$ cat src/rtl/cd_sram_write_coalescer.sv
// cd_sram_write_coalescer
// Write coalescer between the rasterizer Color/Depth write port and the
// Color/Depth SRAM. Consecutive masked writes to the same SRAM word are merged
// in a holding register. Evicted words queue in a small FIFO that drains
// whenever the SRAM grants a write slot. A combinational hazard flag tells the
// rasterizer when a depth read would see a stale SRAM word.

module cd_sram_write_coalescer #(
  parameter int FIFO_DEPTH   = 4,
  parameter int HOLD_TIMEOUT = 8
) (
  input  logic         clk,
  input  logic         srst_n,
  input  logic         wr_valid,
  output logic         wr_ready,
  input  logic [15:0]  wr_addr,
  input  logic [383:0] wr_color,
  input  logic [335:0] wr_depth,
  input  logic [15:0]  wr_mask,
  input  logic [15:0]  rd_addr,
  output logic         rd_hazard,
  input  logic         sram_gnt,
  output logic         sram_we,
  output logic [15:0]  sram_addr,
  output logic [383:0] sram_color,
  output logic [335:0] sram_depth,
  output logic [15:0]  sram_mask,
  input  logic         flush,
  output logic         flush_done
);

  localparam int PW = $clog2(FIFO_DEPTH);
  localparam int CW = PW + 1;
  localparam int TW = $clog2(HOLD_TIMEOUT + 1);

  localparam logic [0:0] ST_RUN   = 1'b0;
  localparam logic [0:0] ST_FLUSH = 1'b1;

  logic [0:0]   state;

  // Holding register: the word currently being coalesced
  logic         hold_valid;
  logic [15:0]  hold_addr;
  logic [383:0] hold_color;
  logic [335:0] hold_depth;
  logic [15:0]  hold_mask;
  logic [TW-1:0] timer;

  // Eviction FIFO storage and bookkeeping
  logic [15:0]  fifo_addr  [FIFO_DEPTH];
  logic [383:0] fifo_color [FIFO_DEPTH];
  logic [335:0] fifo_depth [FIFO_DEPTH];
  logic [15:0]  fifo_mask  [FIFO_DEPTH];
  logic [PW-1:0] wr_ptr;
  logic [PW-1:0] rd_ptr;
  logic [CW-1:0] count;

  logic         fifo_full;
  logic         fifo_empty;
  logic         wr_fire;
  logic         wr_take;
  logic         same_addr;
  logic         timeout_hit;
  logic         push_conflict;
  logic         push_evict;
  logic         push;
  logic         pop;
  logic         idle;
  logic [383:0] merged_color;
  logic [335:0] merged_depth;
  logic [PW-1:0] slot_off;

  assign fifo_full  = (count == CW'(FIFO_DEPTH));
  assign fifo_empty = (count == '0);

  // A new word can only be taken when there is somewhere to put the old one
  assign wr_ready = (state == ST_RUN) && !(hold_valid && fifo_full);
  assign wr_fire  = wr_valid && wr_ready;
  // An all-zero mask is consumed but must not disturb the hold or its timer
  assign wr_take  = wr_fire && (wr_mask != '0);

  assign same_addr     = hold_valid && (hold_addr == wr_addr);
  assign timeout_hit   = hold_valid && (timer >= TW'(HOLD_TIMEOUT));
  assign push_conflict = wr_take && hold_valid && !same_addr;
  assign push_evict    = !wr_take && hold_valid && !fifo_full &&
                         ((state == ST_FLUSH) || timeout_hit);
  assign push          = push_conflict || push_evict;
  assign pop           = !fifo_empty && sram_gnt;
  assign idle          = !hold_valid && fifo_empty && !sram_we;

  // Lane-wise merge: lanes selected by the new mask take the new data
  always_comb begin
    merged_color = hold_color;
    merged_depth = hold_depth;
    for (int i = 0; i < 16; i++) begin
      if (wr_mask[i]) begin
        merged_color[24*i +: 24] = wr_color[24*i +: 24];
        merged_depth[21*i +: 21] = wr_depth[21*i +: 21];
      end
    end
  end

  // Hazard if the read address is still anywhere between rasterizer and SRAM
  always_comb begin
    rd_hazard = 1'b0;
    slot_off  = '0;
    if (hold_valid && (hold_addr == rd_addr)) begin
      rd_hazard = 1'b1;
    end
    if (sram_we && (sram_addr == rd_addr)) begin
      rd_hazard = 1'b1;
    end
    for (int i = 0; i < FIFO_DEPTH; i++) begin
      slot_off = PW'(i) - rd_ptr;
      if (({1'b0, slot_off} < count) && (fifo_addr[i] == rd_addr)) begin
        rd_hazard = 1'b1;
      end
    end
  end

  // Holding register load, merge and eviction
  always_ff @(posedge clk or negedge srst_n) begin
    if (!srst_n) begin
      hold_valid <= 1'b0;
      hold_addr  <= '0;
      hold_color <= '0;
      hold_depth <= '0;
      hold_mask  <= '0;
    end else if (wr_take) begin
      hold_valid <= 1'b1;
      hold_addr  <= wr_addr;
      if (same_addr) begin
        hold_color <= merged_color;
        hold_depth <= merged_depth;
        hold_mask  <= hold_mask | wr_mask;
      end else begin
        hold_color <= wr_color;
        hold_depth <= wr_depth;
        hold_mask  <= wr_mask;
      end
    end else if (push_evict) begin
      hold_valid <= 1'b0;
    end
  end

  // Idle timer: restarts on real writes, saturates at the timeout
  always_ff @(posedge clk or negedge srst_n) begin
    if (!srst_n) begin
      timer <= '0;
    end else if (wr_take || push_evict || !hold_valid) begin
      timer <= '0;
    end else if (timer < TW'(HOLD_TIMEOUT)) begin
      timer <= timer + TW'(1);
    end
  end

  // FIFO storage; contents need no reset because count guards validity
  always_ff @(posedge clk) begin
    if (push) begin
      fifo_addr[wr_ptr]  <= hold_addr;
      fifo_color[wr_ptr] <= hold_color;
      fifo_depth[wr_ptr] <= hold_depth;
      fifo_mask[wr_ptr]  <= hold_mask;
    end
  end

  // FIFO pointers and occupancy; simultaneous push and pop leave count alone
  always_ff @(posedge clk or negedge srst_n) begin
    if (!srst_n) begin
      wr_ptr <= '0;
      rd_ptr <= '0;
      count  <= '0;
    end else begin
      if (push) begin
        wr_ptr <= wr_ptr + PW'(1);
      end
      if (pop) begin
        rd_ptr <= rd_ptr + PW'(1);
      end
      case ({push, pop})
        2'b10:   count <= count + CW'(1);
        2'b01:   count <= count - CW'(1);
        default: count <= count;
      endcase
    end
  end

  // SRAM write port: registered head of FIFO, data held between strobes
  always_ff @(posedge clk or negedge srst_n) begin
    if (!srst_n) begin
      sram_we    <= 1'b0;
      sram_addr  <= '0;
      sram_color <= '0;
      sram_depth <= '0;
      sram_mask  <= '0;
    end else begin
      sram_we <= pop;
      if (pop) begin
        sram_addr  <= fifo_addr[rd_ptr];
        sram_color <= fifo_color[rd_ptr];
        sram_depth <= fifo_depth[rd_ptr];
        sram_mask  <= fifo_mask[rd_ptr];
      end
    end
  end

  // Run/flush control; flush_done is a single-cycle pulse on the way back to RUN
  always_ff @(posedge clk or negedge srst_n) begin
    if (!srst_n) begin
      state      <= ST_RUN;
      flush_done <= 1'b0;
    end else begin
      flush_done <= 1'b0;
      case (state)
        ST_RUN: begin
          if (flush) begin
            state <= ST_FLUSH;
          end
        end
        ST_FLUSH: begin
          if (idle) begin
            flush_done <= 1'b1;
            state      <= ST_RUN;
          end
        end
        default: state <= ST_RUN;
      endcase
    end
  end

endmodule
$ cat config.mk
export PLATFORM = asap7
export DESIGN_NAME = cd_sram_write_coalescer
export DESIGN_NICKNAME = d
export VERILOG_FILES = /design/src/rtl/cd_sram_write_coalescer.sv
export SDC_FILE = /design/constraint.sdc
export NUM_CORES = 2
export LEC_CHECK = 0
export BUFFER_PORTS_ARGS = -buffer_cell BUFx2_ASAP7_75t_R
export CAP_MARGIN = 20
export CORE_ASPECT_RATIO = 2
export CORE_MARGIN = 1
export CORE_UTILIZATION = 40
export CORNER = WC
export CTS_CLUSTER_SIZE = 16
export DETAILED_ROUTE_END_ITERATION = 10
export REMOVE_ABC_BUFFERS = 1
export SLEW_MARGIN = 20
export SYNTH_ARGS = -nofsm -noshare
export SYNTH_HDL_FRONTEND = slang
export SYNTH_SLANG_ARGS = --single-unit
$ cat constraint.sdc
# times in ps, capacitances in fF
create_clock -name clk -period 1620 [get_ports clk]
set_clock_uncertainty 20 [all_clocks]
set_input_delay 243 -clock clk [delete_from_list [all_inputs] [get_ports clk]]
set_output_delay 243 -clock clk [all_outputs]
set_load 5 [all_outputs]
* Word level (Yosys, flattened, before mapping)
Memory sizes are Yosys's and may differ from the RTL's. A register that Yosys moved wholly into a read port is not among the register bits.
Cells that the tools add are included.
** Storage, ports and cells
- Memories kept :: 4
- Bits in registers :: 767
- Output and inout bits :: 756
- Bits in writable memories :: 3008
** Memories
- fifo_color :: words 4, width 384, read ports 1, clocked after Yosys merged registers in 1, write ports 1, RTL line 51 : logic [383:0] fifo_color [FIFO_DEPTH];
- fifo_depth :: words 4, width 336, read ports 1, clocked after Yosys merged registers in 1, write ports 1, RTL line 52 : logic [335:0] fifo_depth [FIFO_DEPTH];
- fifo_addr :: words 4, width 16, read ports 5, clocked after Yosys merged registers in 1, write ports 1, RTL line 50 : logic [15:0] fifo_addr [FIFO_DEPTH];
- fifo_mask :: words 4, width 16, read ports 1, clocked after Yosys merged registers in 1, write ports 1, RTL line 53 : logic [15:0] fifo_mask [FIFO_DEPTH];
** Operators by class
- $add $sub $neg :: 9
- Equality and inequality tests :: 26
- Magnitude comparators :: 6
- Bitwise operators :: 2
- Reduce and logical (&&, ||, !) cells :: 56
- Muxes and demuxes :: 53
** Operators by type and width (count)
- $mux W24 :: 16
- $mux W384 :: 1
- $mux W21 :: 16
- $mux W336 :: 1
- $eq A16 B16 Y1 :: 7
- $ne A2 B2 Y1 const B :: 16
- $reduce_and A2 Y1 :: 16
- $logic_and A1 B1 Y1 :: 20
- $mux W16 :: 1
- $or A16 B16 Y16 :: 1
- $reduce_bool A16 Y1 :: 1
- $mux W1 :: 14
- $lt A2 B3 Y1 :: 4
- $logic_not A1 Y1 :: 11
- $mux W4 :: 2
- $pmux W3 S2 :: 1
- $reduce_bool A2 Y1 :: 3
- $add A2 B1 Y2 const B :: 2
- $add A4 B1 Y4 const B :: 1
- $ge A4 B4 Y1 const B :: 1
- $logic_or A1 B1 Y1 :: 4
- $lt A4 B4 Y1 const B :: 1
- $sub A1 B2 Y2 const A :: 2
- $sub A2 B2 Y2 const A :: 2
- other kinds (8) :: 8

* Logic depth before layout (Yosys ltp)
- Depth in word-level cells :: 13
- Depth in mapped cells :: 13
- Depth with buffers taken out :: 8

* Worst setup path before layout
No wires, ideal clock.
- Kind :: input port to output port
- Start :: input rd_addr[10]
- End :: output rd_hazard
- Data arrival time :: 597.5 ps
- Required time :: 1357.0 ps
- Path buffers :: 1
- Slack :: 759.5 ps
- Stages :: 7
- Cell sequence :: BUFx2 > XNOR2x2 > OR4x1 > OR5x1 > OA33x2 > AND5x1 > INVx1
** Between the ends
- Word-level cells in the longest chain between the ends :: 8
- Elaborated cells on any way between the ends :: 18
- Classes of those cells :: eq/ne: 6; mux: 6; reduce/logical: 6
** Ends and longest elaborated chain
- from (decl) :: RTL line 20 : input logic [15:0] rd_addr,
- $eq A16 B16 Y1 :: RTL line 107 : if (hold_valid && (hold_addr == rd_addr)) begin
- $logic_and A1 B1 Y1 :: RTL line 107
- $mux W1 :: RTL line 107
- $mux W1 :: RTL line 110 : if (sram_we && (sram_addr == rd_addr)) begin
- $mux W1 (3 in a row) :: RTL line 115 : if (({1'b0, slot_off} < count) && (fifo_addr[i] == rd_addr)) begin
- $mux W1 * :: RTL line 115
- to (decl) :: RTL line 21 : output logic rd_hazard,
Mark *: on every way between the ends. The rest lies on a longest branch, timed or not.

* Worst setup path in the final report
- Start :: register hold_addr[10]
- End :: output rd_hazard
** Between the ends
- Word-level cells in the longest chain between the ends :: 8
** Ends and longest elaborated chain
- from (decl) :: RTL line 43 : logic [15:0] hold_addr;
- from (signal assigned) :: RTL line 131 : hold_addr <= wr_addr;
- $eq A16 B16 Y1 :: RTL line 107
- $logic_and A1 B1 Y1 :: RTL line 107
- $mux W1 :: RTL line 107
- $mux W1 :: RTL line 110
- $mux W1 (4 in a row) :: RTL line 115
Every way passes these cells.

==> metrics <==
number of buffers created by CTS=~340; GPL Wtd Cong=between 0.5 and 0.6; count of antenna-violating nets left after detailed routing=0; die span in x=62.70 microns; layout filler cell count=35030; Sw Share=between 30 and 40%; instance count along the most critical hold path=2; Seq. cell area=1453 sq um; worst-path fanout max=8; pin count of the biggest net entering global routing=95; DRC errors left=0; Min-Delay Path Class=input port to flip-flop; number of register bits inferred by synthesis=~4500; flop-to-flop setup slack=between 500 and 600 ps; Leak Pwr=between 30 and 40 uW; net load switching power=5125 uW; total I/O pin count=between 1500 and 2000; Longest Clk Path Bufs=5; Max Cap Viol=0; type of element launching the critical path=flip-flop; via count of the first global-routing pass=173900; number of port buffers=1528; setup-violating endpoint count in the final report=0; start point of the worst hold path=wr_color[298]; Cell Area, Synth=~2900 sq um; endpoint of the worst-slack reg-to-reg timing path=fifo_color[2][339]; # H-tree levels=5; post-synth top area cell=DFFHQNx1_ASAP7_75t_R; post-synth top area share=around 30%; Routed WL=roughly 79000 microns; routed via count divided by cell count=between 7 and 8; post-synthesis async set-or-reset flop share=33.55%; internal cell power=9794 uW; power density over the cells=about 4600 nW/um^2; GRT overflow=0; transition time at the pin with the least slew margin=around 260 ps; first-pass GRT wire length=112800 microns; drt pass-1 iters=6; TritonCTS clock tree=built; aggregate global-route resource usage=between 10% and 20%; row count=449; Critical Path AT=775 ps; core region area=about 7400 sq um; max-slew violation count=0; cell at the root of the clock tree=BUFx24_ASAP7_75t_R; unrepaired setup endpoints after global routing=no; Slew HR=between 10% and 20%; detailed-route wire length per cell=3.119 microns; share of final-layout standard cells stronger than drive strength 1=36.64%; Required @ worst endpoint=between 1000 and 1500 ps; share of the cycle needed by the critical path after routing=64.07%; number of DRC violations after detailed-routing iteration 0=approximately 4000; gate count of the mapped netlist=around 21000; area of the die=roughly 7700 sq um; status=complete, no violations; Final Hold Violating Endpoints=0; post-CTS setup-driven buffer insertion count=0; total power consumption of the routed design=between 10000 and 15000 uW; number of warnings issued by yosys=1; length of routed wiring on M2=29090 microns; detailed-routed wire length on M4=between 8000 and 9000 microns; worst hold path endpoint=hold_color[298]; footprint of the multi-input gates=1225 sq um; share of synthesized area occupied by flip-flops and latches=49.29%; part of the total power dissipated in sequential elements=approximately 40%; clock-pin slew on the worst setup and hold paths=about 20 ps; antenna diode count=0; time the worst path needs with I/O delays and setup=1038 ps; die height=123.4 microns; ranking of synthesized cells by area=DFFHQNx1_ASAP7_75t_R (30%), DFFASRHQNx1_ASAP7_75t_R (20%), AOI21x1_ASAP7_75t_R (12%); number of nets in the finished design=24470; initial core utilization=about two fifths; most frequently used flop master after synthesis=DFFHQNx1_ASAP7_75t_R; synthesis-to-layout area growth=11.13%; number of cells on the worst reg-to-reg path=11; Clk Latency, worst-skew pair=between 200 and 250 ps; placed wire-length estimate=roughly 52000 microns; Setup crit end kind=output pin; mean post-synth cell area=between 0.1 and 0.15 sq um; maximum clock frequency=slightly below 1 GHz; Worst VDD drop=approximately 1.5 mV; final design utilization=~45%; Sinks on Clock Net=~4500; logic gate share of total power=41.5%; clock network fraction of design power=a little under a fifth; CP Class=flip-flop to output pin; DR vias=just under 200k; startpoint of the worst-slack reg-to-reg timing path=hold_addr[1]; M3 routed wirelength=39800 microns; Fin Setup TNS=0 ps; count of different cell masters after synthesis=33
[worst max-delay path: stages, from the launching register on]
cell	delay, ps
DFFASRHQNx1_ASAP7_75t_R	163
NOR2x1_ASAP7_75t_R	47
AO21x1_ASAP7_75t_R	40
OR4x1_ASAP7_75t_R	67
OR5x1_ASAP7_75t_R	67
OR4x1_ASAP7_75t_R	67
AND5x1_ASAP7_75t_R	37
INVx1_ASAP7_75t_R	13
BUFx2_ASAP7_75t_R	47
[registers in the layout (all words and copies together), names as in the netlist]
| signal | flops |
|---|---|
| timer | 4 |
| hold_depth | 336 |
| fifo_color | 1536 |
| hold_addr | 16 |
| sram_addr | 16 |
| wr_ptr | 2 |
| sram_mask | 16 |
| sram_color | 384 |
| fifo_addr | 64 |
| sram_we | 1 |
| rd_ptr | 2 |
| count | 3 |
| fifo_depth | 1344 |
| hold_color | 384 |
| state | 1 |
| hold_mask | 16 |
| hold_valid | 1 |
| sram_depth | 336 |
| fifo_mask | 64 |
| flush_done | 1 |
[power groups by stage]
stage                     Combinational, uW  Sequential (uW)  Clock (uW)
after global placement                 6100             6070           0
after floorplan                        6690             6090           0
after detailed placement               6150             6080           0
final                                  6210             5990        2750
after CTS                              6200             6000        2780
after global routing                   6530             6090        2860
[per-layer routing]
layer  vias up  global-route usage, %
M7           -                      0
M6           2                      0
M5           8                  1.794
M4        1313                  3.353
M3       10970                  25.39
M2      112700                  27.25
M1       71370                      -
[synthesized netlist by cell type (all sizes together), types with 2 or more instances]
master and number:
OR4 21, AND3 6, XOR2 2, AND2 2952
AOI21 2946, NOR2 747, AO21 751, OR3 758
INV 2292, DFFASRHQN 1519, OR5 14, OAI21 4
AO221 6, BUF 2261, MAJ 2, NAND2 1561
OA21 836, XNOR2 101, OA211 1507, DFFHQN 3008
AO22 18, OR2 20, OAI22 4
[cell usage in the layout, fill, tap and decap left out, drive strengths merged]
master	n
BUF	3337
DFFHQN	3008
AND2	2952
AOI21	2946
INV	2302
NAND2	1561
DFFASRHQN	1519
TIEHI	1519
OA211	1507
OA21	836
OR3	758
AO21	751
NOR2	747
XNOR2	101
OR4	21
OR2	20
AO22	18
OR5	14
AND3	6
AO221	6
OAI22	4
OAI21	4
CKINVDC	3
MAJ	2
XOR2	2
AND4	1
AO222	1
OA33	1
AND5	1
[timing repair]
action / 4_1_cts / 5_1_grt
hold buffers: 779 / 0
endpoints found under the setup margin: 0 / 0
hold endpoints to repair: 732 / 0
resized for setup: 0 / 0
[logic make-up after synthesis]
group | count (synthesis) | synth area share, %
compound gates | 6074 | 22.90
buf+inv | 4553 | 9.159
simple gates | 6081 | 18.08
other cells | 1 | 0.001484
xor+xnor | 103 | 0.5643
flops | 4527 | 49.29
fa+ha+maj | 2 | 0.008903
[worst max path at each step]
stage	start	end	slack, ps	depth (start not counted)
after floorplan	rd_ptr[0]	rd_hazard	-16604	6
after global placement	wr_addr[10]	fifo_depth[2][307]	538	10
after detailed placement	wr_addr[10]	fifo_depth[2][307]	536	10
after CTS	hold_addr[10]	rd_hazard	525	8
after global routing	hold_addr[10]	rd_hazard	547	8
final	hold_addr[10]	rd_hazard	582	8
[metrics by stage]
stage / cells / hold WS [ps] / worst slack (ps) / area (sq um)
2_1_floorplan: 20600 / 70.90 / -16604 / 2845
3_3_place_gp: 23880 / 76.48 / 537.7 / 3037
3_5_place_dp: 23880 / 76.87 / 535.8 / 3038
6_report: 25300 / 55.71 / 582.1 / 3276
4_1_cts: 25260 / 0.02753 / 525.4 / 3264
5_1_grt: 25300 / 28.77 / 546.7 / 3276
[area by class of cell]
| cell class | instances | area share, % |
|---|---|---|
| Clock buffer | 582 | 5.100 |
| Clock inverter | 13 | 0.07433 |
| Inverter | 2292 | 3.063 |
| Multi-Input combinational cell | 12260 | 37.39 |
| Sequential cell | 4527 | 44.35 |
| Tap cell | 1349 | 1.201 |
| Tie cell | 1519 | 2.028 |
| Timing Repair Buffer | 2755 | 6.788 |
No activity file was read; power rests on OpenSTA's default activity.
